Note: the PDK is modified. The flow below ran on IHP SG13G2 with a modified .lib file, in which the cells' delays, pin capacitances and power were randomly rescaled. The results are therefore not those of the original IHP SG13G2. The other PDK files (.lef, .gds, wire RC) are unchanged.

===== config.mk =====
export PLATFORM = ihp-sg13g2
export DESIGN_NAME = mult_seq_ctrl
export DESIGN_NICKNAME = d
export VERILOG_FILES = /design/src/rtl/mult_seq_ctrl.sv
export SDC_FILE = /design/constraint.sdc
export NUM_CORES = 1
export LEC_CHECK = 0
export BUFFER_PORTS_ARGS = -buffer_cell sg13g2_buf_2
export CAP_MARGIN = 20
export CORE_MARGIN = 20
export CORE_UTILIZATION = 38
export CTS_BUF_LIST = sg13g2_buf_8
export DETAILED_ROUTE_END_ITERATION = 8
export LIB_FILES = /design/modified/sg13g2_stdcell_typ_1p20V_25C.lib
export PLACE_DENSITY = 0.62
export RECOVER_POWER = 50
export SYNTH_ARGS = -nofsm -noshare
export SYNTH_HDL_FRONTEND = slang
export SYNTH_SLANG_ARGS = --single-unit

===== constraint.sdc =====
create_clock -name clk -period 2.71 [get_ports clk]
set_input_delay 0.271 -clock clk [delete_from_list [all_inputs] [get_ports clk]]
set_output_delay 0.271 -clock clk [all_outputs]
set_load 0.005 [all_outputs]

===== src/rtl/mult_seq_ctrl.sv =====
// -----------------------------------------------------------------------------
// mult_seq_ctrl
//
// Sequential unsigned WIDTH x WIDTH multiplier. One 2-bit x 2-bit multiplier
// cell is reused for every pair of 2-bit digits of the operands. Each partial
// product is shifted into place and added into a 2*WIDTH-bit accumulator.
// An operation takes D*D cycles in RUN, where D = WIDTH/2.
//
// Optional feature, enabled by defining MULT_SEQ_ZERO_BYPASS_EN:
//   an operand pair where a == 0 or b == 0 skips RUN. The result 0 is
//   presented one cycle after accept.
//
// Ports
//   clk        rising-edge clock
//   rst        synchronous active-high reset
//   in_valid   operand pair on a/b is valid
//   in_ready   controller is IDLE and can accept operands (low during rst)
//   a, b       WIDTH-bit unsigned operands, captured on accept
//   out_valid  p holds a completed product (registered)
//   out_ready  consumer accepts p; only looked at while out_valid is high
//   p          2*WIDTH-bit product register; holds its value until the next
//              operation completes
//   busy       high whenever the controller is not IDLE
// -----------------------------------------------------------------------------

// 2-bit x 2-bit unsigned multiplier cell. It is shared by all digit steps.
module mult_2_bit (
    input  logic [1:0] a_i,
    input  logic [1:0] b_i,
    output logic [3:0] p_o
);
    assign p_o = {2'b00, a_i} * {2'b00, b_i};
endmodule

module mult_seq_ctrl #(
    parameter int WIDTH = 8
) (
    input  logic                 clk,
    input  logic                 rst,
    input  logic                 in_valid,
    output logic                 in_ready,
    input  logic [WIDTH-1:0]     a,
    input  logic [WIDTH-1:0]     b,
    output logic                 out_valid,
    input  logic                 out_ready,
    output logic [2*WIDTH-1:0]   p,
    output logic                 busy
);
    localparam int D  = WIDTH / 2;
    localparam int CW = (D > 1) ? $clog2(D) : 1;
    localparam int PW = 2 * WIDTH;
    // The largest shift is 2*(i+j) = 4*(D-1). CW+2 bits hold it.
    localparam int SW = CW + 2;
    localparam logic [CW-1:0] LAST = CW'(D - 1);

    typedef enum logic [1:0] {
        S_IDLE = 2'd0,
        S_RUN  = 2'd1,
        S_DONE = 2'd2
    } state_t;

    state_t           state_q;
    logic [WIDTH-1:0] a_q;
    logic [WIDTH-1:0] b_q;
    logic [PW-1:0]    acc_q;
    logic [PW-1:0]    p_q;
    logic             out_valid_q;
    logic [CW-1:0]    i_q;
    logic [CW-1:0]    j_q;

    // ------------------------------------------------------------------
    // Split the captured operands into 2-bit digits.
    // ------------------------------------------------------------------
    logic [1:0] a_dig [D];
    logic [1:0] b_dig [D];

    for (genvar gi = 0; gi < D; gi++) begin : g_dig
        assign a_dig[gi] = a_q[2*gi +: 2];
        assign b_dig[gi] = b_q[2*gi +: 2];
    end

    logic [1:0] cell_a;
    logic [1:0] cell_b;
    logic [3:0] pp;

    assign cell_a = a_dig[i_q];
    assign cell_b = b_dig[j_q];

    mult_2_bit u_cell (
        .a_i (cell_a),
        .b_i (cell_b),
        .p_o (pp)
    );

    // Zero-extend the partial product before shifting it into position.
    logic [SW-1:0] shamt;
    logic [PW-1:0] pp_shift;
    logic [PW-1:0] acc_d;
    logic          last_step;

    assign shamt     = {1'b0, i_q, 1'b0} + {1'b0, j_q, 1'b0};
    assign pp_shift  = PW'(pp) << shamt;
    assign acc_d     = acc_q + pp_shift;
    assign last_step = (i_q == LAST) && (j_q == LAST);

    // ------------------------------------------------------------------
    // Controller
    // ------------------------------------------------------------------
    always_ff @(posedge clk) begin
        if (rst) begin
            state_q     <= S_IDLE;
            a_q         <= '0;
            b_q         <= '0;
            acc_q       <= '0;
            p_q         <= '0;
            out_valid_q <= 1'b0;
            i_q         <= '0;
            j_q         <= '0;
        end else begin
            case (state_q)
                S_IDLE: begin
                    // in_ready is high in IDLE whenever rst is low, so
                    // in_valid alone qualifies the accept here.
                    if (in_valid) begin
                        a_q   <= a;
                        b_q   <= b;
                        acc_q <= '0;
                        i_q   <= '0;
                        j_q   <= '0;
`ifdef MULT_SEQ_ZERO_BYPASS_EN
                        // A zero operand makes the product zero. Skip RUN
                        // and present the result right away.
                        if ((a == '0) || (b == '0)) begin
                            state_q     <= S_DONE;
                            p_q         <= '0;
                            out_valid_q <= 1'b1;
                        end else begin
                            state_q <= S_RUN;
                        end
`else
                        state_q <= S_RUN;
`endif
                    end
                end

                S_RUN: begin
                    acc_q <= acc_d;
                    // j is the inner digit loop. i advances when j wraps.
                    if (j_q == LAST) begin
                        j_q <= '0;
                        i_q <= (i_q == LAST) ? '0 : i_q + CW'(1);
                    end else begin
                        j_q <= j_q + CW'(1);
                    end
                    // Load the final sum into p when DONE is entered.
                    // This keeps p unchanged during every RUN step.
                    if (last_step) begin
                        state_q     <= S_DONE;
                        p_q         <= acc_d;
                        out_valid_q <= 1'b1;
                    end
                end

                S_DONE: begin
                    if (out_ready) begin
                        out_valid_q <= 1'b0;
                        state_q     <= S_IDLE;
                    end
                end

                default: begin
                    state_q     <= S_IDLE;
                    out_valid_q <= 1'b0;
                end
            endcase
        end
    end

    // in_ready and busy are decoded from the state register. in_ready is
    // also masked by rst, so no accept can coincide with a reset edge.
    assign in_ready  = (state_q == S_IDLE) && !rst;
    assign busy      = (state_q != S_IDLE);
    assign out_valid = out_valid_q;
    assign p         = p_q;

endmodule


===== ihp-sg13g2_excerpts/config.mk =====
# Excerpt of ihp-sg13g2/config.mk
# The design's config.mk overrides what is set with ?=.
export DONT_USE_CELLS += \
sg13g2_lgcp_1 \
sg13g2_sighold \
sg13g2_slgcp_1 \
sg13g2_dfrbp_2
export IO_PLACER_V ?= Metal2
export IO_PLACER_H ?= Metal3
export MIN_ROUTING_LAYER    ?= Metal2
export MAX_ROUTING_LAYER    ?= Metal5

===== ihp-sg13g2_excerpts/tech.lef =====
# Excerpt of ihp-sg13g2/lef/sg13g2_tech.lef
LAYER Metal2
  TYPE ROUTING ;
  DIRECTION VERTICAL ;
  PITCH 0.48 ;
  WIDTH 0.20 ;
END Metal2
LAYER Metal3
  TYPE ROUTING ;
  DIRECTION HORIZONTAL ;
  PITCH 0.42 ;
  WIDTH 0.20 ;
END Metal3
LAYER Metal4
  TYPE ROUTING ;
  DIRECTION VERTICAL ;
  PITCH 0.48 ;
  WIDTH 0.20 ;
END Metal4
LAYER Metal5
  TYPE ROUTING ;
  DIRECTION HORIZONTAL ;
  PITCH 0.42 ;
  WIDTH 0.20 ;
END Metal5
# Excerpt of ihp-sg13g2/lef/sg13g2_stdcell.lef
SITE CoreSite
  CLASS CORE ;
  SIZE 0.48 BY 3.78 ;
END CoreSite

===== ihp-sg13g2_excerpts/setRC.tcl =====
# Excerpt of ihp-sg13g2/setRC.tcl
# Resistance in kohm and capacitance in pF, per um of wire. Final timing uses extracted values instead.
set_layer_rc -layer Metal2 -resistance 2.53519E-03 -capacitance 1.69121E-04
set_layer_rc -layer Metal3 -resistance 1.54329E-03 -capacitance 1.82832E-04
set_layer_rc -layer Metal4 -resistance 6.31424E-04 -capacitance 1.66454E-04
set_layer_rc -layer Metal5 -resistance 6.84051E-04 -capacitance 8.57431E-05
set_wire_rc -signal -resistance 2.07259E-03 -capacitance 1.73072E-04
set_wire_rc -clock -resistance 2.48603E-03 -capacitance 1.44812E-04

===== ihp-sg13g2_excerpts/modified/cells.lib =====
/* Modified .lib (not the original IHP SG13G2 values) */
/* An excerpt, not the whole library; the values are the modified ones that the flow read. Cells:
   for some kinds of gate, the type with the most total area after synthesis of run 1. It also
   covers part of the worst setup path after layout of run 1. Some of that path's arcs have their
   delay table, with only the index points near the path's slews and loads. Of an arc's conditions,
   only those that set its delay on the path are kept. Further tables are examples, with their first
   few index points only. Other cells, attributes and tables are omitted. */
/* /design/modified/sg13g2_stdcell_typ_1p20V_25C.lib (modified) */
library (sg13g2_stdcell_typ_1p20V_25C) {
  delay_model : table_lookup;
  capacitive_load_unit (1,pf);
  leakage_power_unit : "1pW";
  time_unit : "1ns";
  voltage_unit : "1V";
  nom_voltage : 1.2;
  power_lut_template (POWER_7x7ds1) {
    variable_1 : input_transition_time;
    variable_2 : total_output_net_capacitance;
  }
  lu_table_template (TIMING_DELAY_7x7ds1) {
    variable_1 : input_net_transition;
    variable_2 : total_output_net_capacitance;
  }
  power_lut_template (passive_POWER_7x1ds1) {
    variable_1 : input_transition_time;
  }
  cell (sg13g2_a21oi_1) {
    area : 9.072;
    cell_leakage_power : 125.925;
    pin (Y) {
      direction : "output";
      function : "!((A1*A2)+B1)";
      timing () {
        related_pin : "A2";
        timing_sense : negative_unate;
        timing_type : combinational;
        cell_rise (TIMING_DELAY_7x7ds1) {
          index_1 ("0.0186, 0.0966, 0.174");
          index_2 ("0.001, 0.0234");
          values ( \
            "0.0412091, 0.139838", \
            "0.0623434, 0.164728", \
            "0.075102, 0.185607" \
          );
        }
      }
      internal_power () {
        related_pin : "B1";
        rise_power (POWER_7x7ds1) {
          index_1 ("0.0186, 0.0966, 0.174");
          index_2 ("0.001, 0.0234");
          values ( \
            "0.00187406, 0.00224798", \
            "0.00182439, 0.00204001", \
            "0.00195308, 0.00197604" \
          );
        }
      }
    }
    pin (A1) {
      direction : "input";
      capacitance : 0.00358656;
    }
    pin (A2) {
      direction : "input";
      capacitance : 0.00362889;
    }
    pin (B1) {
      direction : "input";
      capacitance : 0.00342517;
    }
  }
  cell (sg13g2_and2_1) {
    area : 9.072;
    cell_leakage_power : 143.114;
    pin (X) {
      direction : "output";
      function : "(A*B)";
      timing () {
        related_pin : "B";
        timing_sense : positive_unate;
        timing_type : combinational;
        cell_rise (TIMING_DELAY_7x7ds1) {
          index_1 ("0.0186, 0.0966, 0.174");
          index_2 ("0.0234, 0.039, 0.0648");
          values ( \
            "0.106177, 0.139306, 0.193734", \
            "0.130275, 0.163446, 0.217896", \
            "0.147204, 0.180419, 0.234968" \
          );
        }
      }
    }
    pin (A) {
      direction : "input";
      capacitance : 0.00282224;
    }
    pin (B) {
      direction : "input";
      capacitance : 0.00281509;
    }
  }
  cell (sg13g2_buf_1) {
    area : 7.2576;
    cell_leakage_power : 67.2934;
    pin (X) {
      direction : "output";
      function : "A";
      timing () {
        related_pin : "A";
        timing_sense : positive_unate;
        timing_type : combinational;
        cell_rise (TIMING_DELAY_7x7ds1) {
          index_1 ("0.0186, 0.0966, 0.174");
          index_2 ("0.001, 0.0234, 0.039");
          values ( \
            "0.0308146, 0.0714953, 0.0985124", \
            "0.0514441, 0.0925214, 0.119582", \
            "0.0643486, 0.105883, 0.132893" \
          );
        }
      }
    }
    pin (A) {
      direction : "input";
      capacitance : 0.00346299;
    }
  }
  cell (sg13g2_dfrbpq_1) {
    area : 48.9888;
    cell_leakage_power : 587.093;
    pin (Q) {
      direction : "output";
      function : "IQ";
      timing () {
        related_pin : "CLK";
        timing_sense : non_unate;
        timing_type : rising_edge;
        cell_rise (TIMING_DELAY_7x7ds1) {
          index_1 ("0.0186, 0.0966, 0.174");
          index_2 ("0.001, 0.0234, 0.039");
          values ( \
            "0.146933, 0.208263, 0.24898", \
            "0.18225, 0.24412, 0.284946", \
            "0.206379, 0.268135, 0.308951" \
          );
        }
      }
    }
    pin (CLK) {
      direction : "input";
      capacitance : 0.00312974;
      internal_power () {
        rise_power (passive_POWER_7x1ds1) {
          index_1 ("0.0186, 0.0966, 0.174");
          values ( \
            "0.0138085, 0.0133256, 0.0133586" \
          );
        }
      }
    }
    pin (D) {
      direction : "input";
      capacitance : 0.00160417;
    }
    pin (RESET_B) {
      direction : "input";
      capacitance : 0.00574793;
    }
    ff (IQ,IQN) {
      clear : "RESET_B'";
      clocked_on : "CLK";
      next_state : "D";
    }
  }
  cell (sg13g2_inv_1) {
    area : 5.4432;
    cell_leakage_power : 37.1719;
    pin (Y) {
      direction : "output";
      function : "!(A)";
      timing () {
        related_pin : "A";
        timing_sense : negative_unate;
        timing_type : combinational;
        cell_rise (TIMING_DELAY_7x7ds1) {
          index_1 ("0.0186, 0.0966");
          index_2 ("0.001, 0.0234, 0.039");
          values ( \
            "0.0119275, 0.0492402, 0.0743195", \
            "0.0231034, 0.0738798, 0.0999584" \
          );
        }
      }
    }
    pin (A) {
      direction : "input";
      capacitance : 0.00401443;
    }
  }
  cell (sg13g2_mux2_1) {
    area : 18.144;
    cell_leakage_power : 234.022;
    pin (X) {
      direction : "output";
      function : "(!S*A0)+(S*A1)";
    }
    pin (A0) {
      direction : "input";
      capacitance : 0.00411521;
    }
    pin (A1) {
      direction : "input";
      capacitance : 0.00426922;
    }
    pin (S) {
      direction : "input";
      capacitance : 0.00747446;
    }
  }
  cell (sg13g2_mux4_1) {
    area : 38.1024;
    pin (X) {
      direction : "output";
      function : "(A0*(!S0*!S1))+(A1*(S0*!S1))+(A2*(!S0*S1))+(A3*(S0*S1))";
      timing () {
        related_pin : "S0";
        timing_sense : positive_unate;
        timing_type : combinational;
        when : "(!A2 * A3 * S1)";
        cell_rise (TIMING_DELAY_7x7ds1) {
          index_1 ("0.0966, 0.174");
          index_2 ("0.0234, 0.039, 0.0648");
          values ( \
            "0.201217, 0.239074, 0.299973", \
            "0.226871, 0.2649, 0.325859" \
          );
        }
      }
    }
    pin (A0) {
      direction : "input";
      capacitance : 0.00411795;
    }
    pin (A1) {
      direction : "input";
      capacitance : 0.00408442;
    }
    pin (A2) {
      direction : "input";
      capacitance : 0.00411595;
    }
    pin (A3) {
      direction : "input";
      capacitance : 0.00420736;
    }
    pin (S0) {
      direction : "input";
      capacitance : 0.0122082;
    }
    pin (S1) {
      direction : "input";
      capacitance : 0.00742671;
    }
  }
  cell (sg13g2_nand2_1) {
    area : 7.2576;
    cell_leakage_power : 58.4968;
    pin (Y) {
      direction : "output";
      function : "!(A*B)";
      internal_power () {
        related_pin : "B";
        rise_power (POWER_7x7ds1) {
          index_1 ("0.0186, 0.0966, 0.174");
          index_2 ("0.001, 0.0234, 0.039");
          values ( \
            "0.00220587, 0.00237271, 0.0023448", \
            "0.00203336, 0.00221878, 0.00222465", \
            "0.00216492, 0.00214904, 0.002191" \
          );
        }
      }
    }
    pin (A) {
      direction : "input";
      capacitance : 0.00317452;
    }
    pin (B) {
      direction : "input";
      capacitance : 0.00327593;
    }
  }
  cell (sg13g2_nand3_1) {
    area : 9.072;
    pin (Y) {
      direction : "output";
      function : "!(A*B*C)";
      timing () {
        related_pin : "B";
        timing_sense : negative_unate;
        timing_type : combinational;
        cell_fall (TIMING_DELAY_7x7ds1) {
          index_1 ("0.0186, 0.0966");
          index_2 ("0.001, 0.0234");
          values ( \
            "0.0378535, 0.133937", \
            "0.0563036, 0.158376" \
          );
        }
      }
    }
    pin (A) {
      direction : "input";
      capacitance : 0.00316775;
    }
    pin (B) {
      direction : "input";
      capacitance : 0.00331044;
    }
    pin (C) {
      direction : "input";
      capacitance : 0.00327709;
    }
  }
  cell (sg13g2_nor2_1) {
    area : 7.2576;
    cell_leakage_power : 85.4112;
    pin (Y) {
      direction : "output";
      function : "!(A+B)";
      timing () {
        related_pin : "A";
        timing_sense : negative_unate;
        timing_type : combinational;
        cell_rise (TIMING_DELAY_7x7ds1) {
          index_1 ("0.0186, 0.0966, 0.174");
          index_2 ("0.001, 0.0234");
          values ( \
            "0.0272661, 0.112396", \
            "0.0426469, 0.132626", \
            "0.0510042, 0.150277" \
          );
        }
      }
    }
    pin (A) {
      direction : "input";
      capacitance : 0.00450021;
    }
    pin (B) {
      direction : "input";
      capacitance : 0.00432021;
    }
  }
  cell (sg13g2_o21ai_1) {
    area : 9.072;
    cell_leakage_power : 103.845;
    pin (Y) {
      direction : "output";
      function : "!((A1+A2)*B1)";
      timing () {
        related_pin : "A1";
        timing_sense : negative_unate;
        timing_type : combinational;
        cell_rise (TIMING_DELAY_7x7ds1) {
          index_1 ("0.0186, 0.0966");
          index_2 ("0.001, 0.0234");
          values ( \
            "0.0347576, 0.116286", \
            "0.0495811, 0.133137" \
          );
        }
      }
    }
    pin (A1) {
      direction : "input";
      capacitance : 0.0034727;
    }
    pin (A2) {
      direction : "input";
      capacitance : 0.00344082;
    }
    pin (B1) {
      direction : "input";
      capacitance : 0.00330592;
    }
  }
  cell (sg13g2_or2_1) {
    area : 9.072;
    cell_leakage_power : 108.001;
    pin (X) {
      direction : "output";
      function : "(A+B)";
    }
    pin (A) {
      direction : "input";
      capacitance : 0.00311063;
    }
    pin (B) {
      direction : "input";
      capacitance : 0.00289437;
    }
  }
  cell (sg13g2_or3_2) {
    area : 14.5152;
    pin (X) {
      direction : "output";
      function : "(A+B+C)";
      timing () {
        related_pin : "A";
        timing_sense : positive_unate;
        timing_type : combinational;
        cell_rise (TIMING_DELAY_7x7ds1) {
          index_1 ("0.0186, 0.0966");
          index_2 ("0.001, 0.0468, 0.078");
          values ( \
            "0.0491493, 0.0977632, 0.126755", \
            "0.0780417, 0.127122, 0.15603" \
          );
        }
      }
    }
    pin (A) {
      direction : "input";
      capacitance : 0.00325797;
    }
    pin (B) {
      direction : "input";
      capacitance : 0.00317714;
    }
    pin (C) {
      direction : "input";
      capacitance : 0.00301985;
    }
  }
  cell (sg13g2_tiehi) {
    area : 7.2576;
    cell_leakage_power : 74.3246;
    pin (L_HI) {
      direction : "output";
      function : "1";
    }
  }
  cell (sg13g2_xnor2_1) {
    area : 14.5152;
    cell_leakage_power : 167.5;
    pin (Y) {
      direction : "output";
      function : "!(A^B)";
      timing () {
        related_pin : "A";
        timing_sense : non_unate;
        timing_type : combinational;
        cell_rise (TIMING_DELAY_7x7ds1) {
          index_1 ("0.0186, 0.0966, 0.174");
          index_2 ("0.001, 0.0234, 0.039");
          values ( \
            "0.0402531, 0.137947, 0.204497", \
            "0.060634, 0.161751, 0.22857", \
            "0.0732949, 0.182312, 0.249708" \
          );
        }
      }
    }
    pin (A) {
      direction : "input";
      capacitance : 0.00562179;
    }
    pin (B) {
      direction : "input";
      capacitance : 0.00508831;
    }
  }
}

Results with the modified .lib:
Word level (Yosys, flattened, before mapping) --
Cells that the tools add are included.
Word-level totals: output and inout bits 19, flip-flop bits (word level) 55, input bits 20
Cells by class: equality and inequality tests 8, order comparisons 2, multipliers 1, reduce and logical (&&, ||, !) cells 12, $add $sub $neg 4, shift-type cells 1, multiplexer cells 21, bitwise operators 3
Operator list (count):
- $pmux 16 s2 | 1
- $mux 2 | 11
- $add 16x16->16 | 1
- $mux 16 | 1
- $shl 4x4->16 | 1
- $reduce_and 3->1 | 3
- $bmux 2 s2 | 2
- $ne 2x2->1 const B | 4
- $pmux 2 s2 | 2
- $eq 2x2->1 const B | 3
- $ge 3x3->1 const B | 2
- $not 2->3 | 2
- $pmux 2 s3 | 1
- $reduce_and 2->1 | 3
- $add 2x1->2 const B | 2
- $add 3x3->4 | 1
- $mul 2x2->4 | 1
- $reduce_bool 2->1 | 2
- $pmux 1 s3 | 1
- $eq 2x1->1 const B | 1
- $logic_and 1x1->1 | 2
- $logic_not 2->1 | 1
- $mux 1 | 2
- $logic_not 1->1 | 1
- $not 1->1 | 1

Logic depth before layout (Yosys ltp) --
Gate-level depths: netlist of run 1.
depth in word-level cells 8, mapped depth 16, depth with buffers taken out 12

Hierarchy --
From an unflattened synthesis of run 1, not the netlist that was laid out.
Unflattened totals: cells, all modules 489, area total of the unflattened synthesis 6794.1 um^2
Modules (own cells, without submodules):
- mult_seq_ctrl | cells each 482, area an instance 6727.0 um^2, times used 1, sequential area each 2694.4 um^2
- mult_2_bit | cells each 7, area an instance 67.1 um^2, times used 1, sequential area each 0.0 um^2

Worst setup path after synthesis of run 1 --
OpenSTA, ideal clock, no wires.
path type register -> register, start register j_q[0], end register acc_q[13], setup time 0.110 ns, setup slack 0.783 ns, period minus slack after synthesis 1.927 ns, path buffers 3, arrival 1.817 ns, stages on the path, launching flop included 16, path through dfrbpq_1 buf_16 mux4_1 and2_1 buf_4 buf_8 nand4_1 nand3_1 a221oi_1 nand4_1 a221oi_1 a21oi_2 a21oi_1 xnor2_1 mux2_1 a21o_1
On the way: longest elaborated chain between the ends 8
Ends and longest elaborated chain:
- start: declaration | RTL line 69 | logic [CW-1:0] j_q;
- start signal: assignment | RTL line 153 | j_q <= j_q + CW'(1);
- $not 2->3 (implied by the code) | RTL line 87 | assign cell_b = b_dig[j_q];
- $bmux 2 s2 | RTL line 87
- $mux 2 (implied by the code) (2 in a row) | RTL line 87
- $mul 2x2->4 | RTL line 32 | assign p_o = {2'b00, a_i} * {2'b00, b_i};
- $shl 4x4->16 (*) | RTL line 102 | assign pp_shift = PW'(pp) << shamt;
- $add 16x16->16 (*) | RTL line 103 | assign acc_d = acc_q + pp_shift;
- $pmux 16 s2 (*) | RTL line 120 | case (state_q)
- end signal: assignment | RTL line 114 | acc_q <= '0;
- end signal: assignment | RTL line 127 | acc_q <= '0;
- end signal: assignment | RTL line 147 | acc_q <= acc_d;
- end: declaration | RTL line 65 | logic [PW-1:0] acc_q;
Mark *: on every way between the ends. The rest lies on a longest branch, timed or not. The select of a mux whose other input is x is not followed. A chain may end at the register's enable or synchronous reset.

Worst setup path in the final report of run 1 --
start register j_q[0], end register p_q[14] (netlist: p[14])
On the way: longest elaborated chain between the ends 7
Ends and longest elaborated chain:
- $not 2->3 (implied by the code) | RTL line 87
- $bmux 2 s2 | RTL line 87
- $mux 2 (implied by the code) (2 in a row) | RTL line 87
- $mul 2x2->4 | RTL line 32
- $shl 4x4->16 | RTL line 102
- $add 16x16->16 | RTL line 103
- end signal: assignment | RTL line 115 | p_q <= '0;
- end signal: assignment | RTL line 159 | p_q <= acc_d;
- end: declaration | RTL line 66 | logic [PW-1:0] p_q;
Parallel ways exist; a longest one is shown, timed or not. The select of a mux whose other input is x is not followed.

The excerpt's cells in the synthesized netlist of run 1 --
Instances and area:
- dfrbpq_1 | count 55, area 2694.4 um^2
- nand2_1 | count 78, area 566.1 um^2
- a21oi_1 | count 55, area 499.0 um^2
- nor2_1 | count 60, area 435.5 um^2
- o21ai_1 | count 32, area 290.3 um^2
- xnor2_1 | count 15, area 217.7 um^2
- buf_1 | count 29, area 210.5 um^2
- nand3_1 | count 20, area 181.4 um^2
- mux2_1 | count 9, area 163.3 um^2
- mux4_1 | count 4, area 152.4 um^2
- and2_1 | count 15, area 136.1 um^2
- inv_1 | count 18, area 98.0 um^2
- or2_1 | count 9, area 81.6 um^2
- or3_2 | count 1, area 14.5 um^2
- tiehi | count 1, area 7.3 um^2
- other types (20) | count 126, area 1514.4 um^2
- all cells | count 527, area 7262.4 um^2

Slew, load and delay along the final worst setup path of run 1 --
Loads are pin plus wire capacitance. Wire resistance can move a delay away from a plain table lookup.
Launch: path type register -> register, launch clock arrival 0.1188 ns
Arcs:
- dfrbpq_1 | timing arc CLK to Q, edges rise to rise, wire delay to the input 0.0000 ns, slew at the input 0.0190 ns, load capacitance 0.0348 pF, cell delay 0.2379 ns
- mux4_1 | timing arc S0 to X, edges rise to rise, wire delay to the input 0.0002 ns, slew at the input 0.1373 ns, load capacitance 0.0257 pF, cell delay 0.2200 ns
- and2_1 | timing arc B to X, edges rise to rise, wire delay to the input 0.0003 ns, slew at the input 0.1003 ns, load capacitance 0.0386 pF, cell delay 0.1632 ns
- buf_1 | timing arc A to X, edges rise to rise, wire delay to the input 0.0003 ns, slew at the input 0.1241 ns, load capacitance 0.0356 pF, cell delay 0.1182 ns
- or3_2 | timing arc A to X, edges rise to rise, wire delay to the input 0.0002 ns, slew at the input 0.0936 ns, load capacitance 0.0121 pF, cell delay 0.0888 ns
- nand3_1 | timing arc B to Y, edges rise to fall, wire delay to the input 0.0001 ns, slew at the input 0.0266 ns, load capacitance 0.0148 pF, cell delay 0.0990 ns
- a221oi_1 | timing arc A1 to Y, edges fall to rise, wire delay to the input 0.0002 ns, slew at the input 0.1016 ns, load capacitance 0.0083 pF, cell delay 0.1517 ns
- nand4_1 | timing arc A to Y, edges rise to fall, wire delay to the input 0.0000 ns, slew at the input 0.1277 ns, load capacitance 0.0185 pF, cell delay 0.1708 ns
- a221oi_1 | timing arc B2 to Y, edges fall to rise, wire delay to the input 0.0002 ns, slew at the input 0.1679 ns, load capacitance 0.0204 pF, cell delay 0.2507 ns
- a21oi_2 | timing arc A2 to Y, edges rise to fall, wire delay to the input 0.0002 ns, slew at the input 0.2347 ns, load capacitance 0.0270 pF, cell delay 0.1284 ns
- buf_1 | timing arc A to X, edges fall to fall, wire delay to the input 0.0002 ns, slew at the input 0.0880 ns, load capacitance 0.0325 pF, cell delay 0.0981 ns
- a221oi_1 | timing arc A2 to Y, edges fall to rise, wire delay to the input 0.0007 ns, slew at the input 0.0661 ns, load capacitance 0.0194 pF, cell delay 0.2258 ns
- or3_1 | timing arc B to X, edges rise to rise, wire delay to the input 0.0003 ns, slew at the input 0.2227 ns, load capacitance 0.0049 pF, cell delay 0.0991 ns
- nand3_1 | timing arc C to Y, edges rise to fall, wire delay to the input 0.0000 ns, slew at the input 0.0242 ns, load capacitance 0.0054 pF, cell delay 0.0607 ns
- a21oi_1 | timing arc A2 to Y, edges fall to rise, wire delay to the input 0.0000 ns, slew at the input 0.0533 ns, load capacitance 0.0022 pF, cell delay 0.0562 ns
End of the path: arrival 2.2905 ns, data required time 2.7144 ns, setup slack 0.4239 ns

Results with the modified .lib:
==> results.tsv, run 1 <==
metric	value	unit
worstMarginPinSlew	0.311	ns
power_leakage	808	nW
slowest_delay	0.25	ns
fmax	437	MHz
io_pins	39	
cp_max_fo	8	
die_width	178	µm
diodes	0	
rsz0062_at_grt	false	
min_period_over_period	0.844	
drtIter0Drc	167	
ir_drop	4940	µV
max_cap_viol_count	0	
ant_nets	0	
cts_sinks	55	
critPathBufInv	2	
via_per_inst	6.08	
synth.avg_cell_area	13.8	µm²
synthTopCellsByArea	dfrbpq_1 37%, nand2_1 7.8%, a21oi_1 6.9%, nor2_1 6.0%, o21ai_1 4.0%	
crit_slowest_cell	a221oi_1	
drt-total-wl	14900	µm
start_util	0.399	
nWellTaps	0	
core_area	18200	µm²
critPathArrivalTime	2.29	ns
grt_pass1_vias	3853	
power	1.95	mW
startpoint_type	register	
synth_largest_area_cell	dfrbpq_1	
cpMostUsedCell	a221oi_1	
hpwl	11900	µm
wl_metal3	7040	µm
grt_usage	0.0652	
grt_max_degree	9	
pwr_density_cell	241	nW/µm²
ys_ff_latch	55	
setup_violations	0	
drive_above_1_share	0.0493	
port_buffers	38	
placedCellCount	619	
fin_ws	0.424	ns
timing_worst_setup_path_type	register to register	
vias	3825	
cts_setup_buffers	0	
maxSlewViolCount	0	
finalHoldViolCount	0	
synthCells	527	
wl_per_cell	23.6	µm
final_nets	650	
end_kind	register	
fin_cells	629	
drc	0	
root_buffer	buf_8	
cts.path.max_buffers	2	
path_cells	mux4_1, and2_1, buf_1, or3_2, nand3_1, a221oi_1, nand4_1, a221oi_1, a21oi_2, buf_1, a221oi_1, or3_1, nand3_1, a21oi_1	
yosysSeqAreaShare	0.371	
dr.pass1.iters	4	
tritoncts	built	
fp.dieH	178	µm
fin_tns_setup	0	ns
clk_pin_slew	0.02	ns
worstPathRequired	2.71	ns
synth.distinct_cells	35	
synth_top_area_frac	0.371	
cpLargestDelayFamily	compound AO/OA/AOI/OAI gates	
syn_area	7260	µm²
areaGrowthSynthToFinish	11.5	%
die-area	31800	µm²
slew_headroom	0.876	
gp_congestion	0.513	
dpl_worst_slack	0.466	ns
wl_metal4	693	µm
htreeDepth	3	
hold_slack	0.244	ns
antenna_found_initial	0	
drv_fanout	0	
wl_metal2	7130	µm
grt_pass1_wl	23900	µm
min_path_type	register to register	
cts_buffers	9	
skew	0.00612	ns
cts_resized	0	
postCtsHoldBufs	0	
status	finished, final reports clean	
num_rows	35	
insertion_delay	0.12	ns
post-route-min-period	2.29	ns
overflow	0	
ys_warn_count	1	
[Yosys cell counts (all sizes together)]
cell type	instances
buf	37
a22oi	17
or3	3
nand3b	2
xnor2	15
tiehi	1
and3	4
inv	18
o21ai	32
nor2b	9
nor4	2
nand3	20
mux2	9
xor2	10
a21o	16
a21oi	56
dfrbpq	55
nand2	78
nor3	19
or4	5
a221oi	8
mux4	4
and4	3
nand2b	8
nor2	60
or2	9
and2	15
nand4	12
[state kept, by name (all words and copies together), names as in the netlist]
name and count:
state_q 2, a_q 8, b_q 8, j_q 2
i_q 2, p 16, acc_q 16, out_valid 1
[tightest hold or removal path: stages, from the launching register on]
cell	delay (ns)
dfrbpq_1	0.16
nand2_1	0.03
o21ai_1	0.03
[power by group]
| group | internal, mW | switching, mW |
|---|---|---|
| sequential | 1.40 | 0.00945 |
| clock | 0.196 | 0.230 |
| combinational | 0.0353 | 0.0775 |
[kinds of logic after synthesis]
family,synth area share
xor gates and xnor gates,0.0500
buffers and inverters,0.0622
AOI/OAI and AO/OA,0.180
other,0.000999
DFF,0.371
and+or+nand+nor,0.292
muxes,0.0435
[final cells by class]
type | instances | area, µm²
Timing Repair Buffer | 75 | 579
Multi-Input combinational cell | 416 | 4110
Sequential cell | 55 | 2690
Fill cell | 1140 | 10100
Inverter | 18 | 98.0
Clock inverter | 1 | 5.44
Clock buffer | 9 | 212
Tie cell | 55 | 399
[layout by cell type (no fill, tap or decap), drive strengths merged, types with 9 or more instances in the layout]
cell type | netlist | final
a21o | 16 | 16
nor2 | 60 | 60
or2 | 9 | 9
tiehi | 1 | 55
nand2 | 78 | 78
nand4 | 12 | 12
buf | 37 | 84
nand3 | 20 | 20
xor2 | 10 | 10
inv | 18 | 19
xnor2 | 15 | 15
nor2b | 9 | 9
a22oi | 17 | 17
o21ai | 32 | 32
nor3 | 19 | 19
dfrbpq | 55 | 55
a21oi | 56 | 56
and2 | 15 | 15
mux2 | 9 | 9
[metal layers]
metal   GRT usage  vias to the layer above  share of wire
Metal1          -                     2016              -
Metal4    0.00301                        2          0.047
Metal2      0.152                     1708           0.48
Metal3      0.110                       99           0.47
Metal5          0                        -         0.0011
[metrics by stage]
stage	util	cell area, µm²
after floorplan	-	7650
after global placement	0.434	7910
after detailed placement	0.434	7910
after CTS	0.446	8130
after global routing	0.444	8100
final	0.444	8100
[path summary, 6_finish.rpt]
kind	start	endpoint	slack, ns	cells past startpoint
worst max-delay path	j_q[0]	p[14]	0.42	14
worst min-delay path	p[11]	p[11]	0.24	2
worst max register to register	j_q[0]	p[14]	0.42	14
worst min register to register	p[11]	p[11]	0.24	2
Power figures use the tool's default switching activity.
==> run 2, diff against run 1 <==
PLACE_DENSITY = 0.64   (was 0.62)
clock period = 2.07 ns   (was 2.71 ns; I/O delays follow)
Results with the modified .lib:
==> results.tsv, run 2 (synthesis gave the netlist of run 1 again) <==
metric	value	unit
worstHoldPathCells	3	
insertion_delay	0.12	ns
die_width	178	µm
critPathBufInv	4	
tritoncts	built	
maxSlewViolCount	0	
hold_slack	0.212	ns
postCtsHoldBufs	0	
final_nets	665	
seq_area	2700	µm²
end_kind	register	
finish.utilization	0.452	
r2r_cells	16	
slowest_delay	0.21	ns
layout_commonest_cell	nand2_1	
max_cap_viol_count	0	
wl_metal4	647	µm
slew_headroom	0.872	
grt_usage	0.0642	
drtIter0Drc	137	
cts.path.max_buffers	2	
fmax	505	MHz
min_path_type	input port to register	
grt_pass1_vias	3966	
overflow	0	
grt_max_degree	9	
finalHoldViolCount	0	
areaGrowthSynthToFinish	13.5	%
core_area	18200	µm²
wl_metal2	7320	µm
worstMarginPinSlew	0.321	ns
cts_buffers	9	
port_buffers	38	
antenna_found_initial	0	
r2r_end	acc_q[14]	
multi_input_area	4120	µm²
path_cells	buf_1, buf_1, and2_2, a22oi_1, or3_2, nand3_1, a221oi_1, nand4_1, a221oi_1, buf_2, a21oi_2, a221oi_1, buf_1, o21ai_1, a21o_1, a21oi_1	
startpoint_type	register	
clk_pin_slew	0.02	ns
status	finished, final reports clean	
ir_drop	9110	µV
grt_pass1_wl	23800	µm
fp.dieH	178	µm
gp_congestion	0.528	
nWellTaps	0	
dpl-instance-area	7960	µm²
die-area	31800	µm²
hpwl	11800	µm
vias	3928	
start_util	0.399	
power_leakage	789	nW
io_pins	39	
wl_metal3	6730	µm
final_area	8240	µm²
cts_sinks	55	
min_from	a[5]	
worstPathRequired	2.07	ns
critPathArrivalTime	1.98	ns
post-route-min-period	1.98	ns
ff2ff_setup_slack	0.09	ns
final_cell_mix	78 x nand2_1, 62 x buf_1, 60 x nor2_1	
htreeDepth	3	
pwr_density_cell	311	nW/µm²
timing.rr.start	i_q[0]	
power	2.56	mW
drv_fanout	0	
diodes	0	
top_layer	Metal5	
min_period_over_period	0.956	
cp_max_fo	8	
drc	0	
via_per_inst	6.10	
num_rows	35	
ant_nets	0	
drive_above_1_share	0.0683	
cpLargestDelayFamily	compound AO/OA/AOI/OAI gates	
timing_worst_setup_path_type	register to register	
crit_slowest_cell	dfrbpq_2	
root_buffer	buf_8	
fin_tns_setup	0	ns
setup_violations	0	
skew	0.00334	ns
drt-total-wl	14700	µm
wl_per_cell	22.8	µm
dr.pass1.iters	4	
fillCellCount	1168	
hold_end	a_q[5]	
run 2: repair_timing:
action	in CTS	in global routing
setup buffers	2	7
endpoints found under the setup margin	4	10
pin swaps	0	5
gates resized for setup	1	3
hold endpoints to repair	0	0
run 2: tightest hold or removal path, delay by kind of cell:
kind | cells | cell delay, ns
AO/OA/AOI/OAI | 1 | 0.03
AND/OR/NAND/NOR | 1 | 0.02
buffers and inverters | 1 | 0.04
run 2: how the worst max path moves through the flow:
stage / from / endpoint / depth (start not counted) / slack [ns]
6_report: i_q[0] / acc_q[14] / 16 / 0.09
5_1_grt: i_q[0] / acc_q[13] / 15 / -0.02
4_1_cts: i_q[0] / acc_q[13] / 14 / 0.008
3_5_place_dp: i_q[0] / acc_q[13] / 13 / -0.05
3_3_place_gp: i_q[0] / acc_q[13] / 13 / 0.05
2_1_floorplan: j_q[0] / acc_q[13] / 15 / 0.14
run 2: per-layer routing:
| layer | vias up | GRT usage |
|---|---|---|
| Metal5 | - | 0 |
| Metal4 | 2 | 0.00172 |
| Metal3 | 113 | 0.107 |
| Metal2 | 1765 | 0.153 |
| Metal1 | 2048 | - |
run 2: area by class of cell:
class                      count  share of cell area
clock buffer                   9              0.0258
clock inverter                 1            0.000661
inverter                      18              0.0119
multi-input combinational    416               0.500
sequential                    55               0.327
tie                           55              0.0484
timing repair buffer          90              0.0861
run 2: power by group:
part	switching, mW	total, mW	internal [mW]
clock network	0.304	0.561	0.256
logic	0.103	0.151	0.0488
registers	0.0127	1.85	1.83
run 2: metrics by stage:
step           setup slack [ns]  instances
3_5_place_dp            -0.0453        625
4_1_cts                 0.00809        637
2_1_floorplan             0.143        581
3_3_place_gp             0.0476        625
6_report                 0.0903        644
5_1_grt                 -0.0229        644
==> run 3, diff against run 2 <==
CELL_PAD_IN_SITES_DETAIL_PLACEMENT = 0   (was default)
CELL_PAD_IN_SITES_GLOBAL_PLACEMENT = 1   (was default)
PLACE_DENSITY = 0.78   (was 0.64)
Results with the modified .lib:
==> results.tsv, run 3 (synthesis gave the netlist of run 1 again) <==
metric	value	unit
path_cells	mux4_1, buf_2, and3_1, nor3_1, o21ai_1, a22oi_1, and4_1, a221oi_1, buf_2, a21oi_2, buf_1, a221oi_1, buf_1, or4_1, a21oi_1	
setup_violations	0	
fin_cells	648	
max_cap_viol_count	0	
gp_congestion	0.502	
final_nets	669	
slew_headroom	0.885	
metal3_usage	0.115	
hold_end	a_q[5]	
pwr_density_cell	310	nW/µm²
use_metal4	0	
critPathBufInv	4	
num_rows	35	
min_period_over_period	0.938	
hold_slack	0.213	ns
areaGrowthSynthToFinish	13.6	%
final_area	8250	µm²
tritoncts	built	
critPathArrivalTime	1.94	ns
drt-total-wl	15400	µm
cp_max_fo	6	
fp.dieH	178	µm
worstHoldPathCells	3	
cts_buffers	9	
cts_sinks	55	
r2r_cells	15	
core_area	18200	µm²
drc	0	
port_buffers	38	
cp-startpoint	j_q[0]	
fin_ws	0.127	ns
antenna_found_initial	0	
dpl-instance-area	8000	µm²
die_width	178	µm
power_leakage	789	nW
timing_worst_setup_path_type	register to register	
die-area	31800	µm²
worstPathRequired	2.07	ns
grt_pass1_wl	25000	µm
root_buffer	buf_8	
postCtsHoldBufs	0	
drive_above_1_share	0.0571	
drv_fanout	0	
ir_drop	3740	µV
crit_slowest_cell	mux4_1	
fmax	515	MHz
overflow	0	
slowest_delay	0.25	ns
post-route-min-period	1.94	ns
layout_commonest_cell	nand2_1	
nWellTaps	0	
io_pins	39	
dr.pass1.iters	5	
maxSlewViolCount	0	
start_util	0.399	
vias	3881	
worstMarginPinSlew	0.288	ns
metal2_usage	0.162	
status	finished, final reports clean	
timing.rr.start	j_q[0]	
grt_usage	0.0681	
diodes	0	
via_per_inst	5.99	
htreeDepth	3	
placedCellCount	631	
final_cell_mix	78 x nand2_1, 70 x buf_1, 60 x nor2_1	
skew	0.00177	ns
end_kind	register	
dpl_worst_slack	0.0102	ns
grt_pass1_vias	4043	
min_from	a[5]	
grt_busiest_layer	Metal2	
fillCellCount	1171	
cpLargestDelayFamily	simple AND/OR/NAND/NOR gates	
grt_max_degree	9	
ant_nets	0	
drtIter0Drc	194	
cts.path.max_buffers	2	
insertion_delay	0.12	ns
fin_tns_setup	0	ns
clk_pin_slew	0.02	ns
startpoint_type	register	
finalHoldViolCount	0	
min_path_type	input port to register	
wl_per_cell	23.7	µm
ff2ff_setup_slack	0.13	ns
hpwl	12300	µm
r2r_end	acc_q[14]	
run 3: changes by cell type in the layout (fill, tap and decap cells not counted):
cell      previous run  this run
buf_2               27        23
dfrbpq_2             2         1
and2_1              14        15
buf_1               62        70
dfrbpq_1            53        54
nor3_1              18        19
and2_2               1         0
nor3_2               1         0
run 3: worst max-delay path by stage:
stage	end	slack [ns]	cells after the start
6_report	acc_q[14]	0.13	15
2_1_floorplan	acc_q[13]	0.14	15
3_5_place_dp	p[14]	0.01	13
5_1_grt	acc_q[14]	-0.006	15
3_3_place_gp	p[14]	0.05	13
4_1_cts	p[14]	0.02	13
run 3: power breakdown:
part / internal [mW] / switching [mW] / total (mW)
Sequential: 1.83 / 0.0136 / 1.85
Combinational: 0.0494 / 0.104 / 0.153
Clock: 0.256 / 0.304 / 0.561
run 3: repair_timing:
item                                    4_1_cts  5_1_grt
setup buffers                                 2        5
pin swaps                                     0        3
resized for setup                             0        1
endpoints found under the setup margin        1        8
run 3: final cells by class:
class                           instances  area, µm²  share of cell area
Multi-Input combinational cell        416       4110               0.498
Sequential cell                        55       2700               0.327
Timing Repair Buffer                   94        731              0.0886
Tie cell                               55        399              0.0484
Clock buffer                            9        212              0.0257
Inverter                               18       98.0              0.0119
Clock inverter                          1       5.44            0.000660
run 3: tightest hold or removal path, delay by kind of cell:
family	cells	cell delay, ns
buffers and inverters	1	0.03
AO/OA/AOI/OAI	1	0.03
AND/OR/NAND/NOR	1	0.02
run 3: per-stage QoR:
stage | utilization | total power, mW
after global routing | 0.453 | 2.63
after detailed placement | 0.439 | 2.01
after global placement | 0.439 | 2.01
final | 0.453 | 2.56
after CTS | 0.452 | 2.57
after floorplan | - | 1.97
run 3: layer usage:
metal / share of wire / wire, µm
Metal2: 0.50 / 7730
Metal3: 0.47 / 7190
Metal4: 0.028 / 433
Metal5: 0 / 0
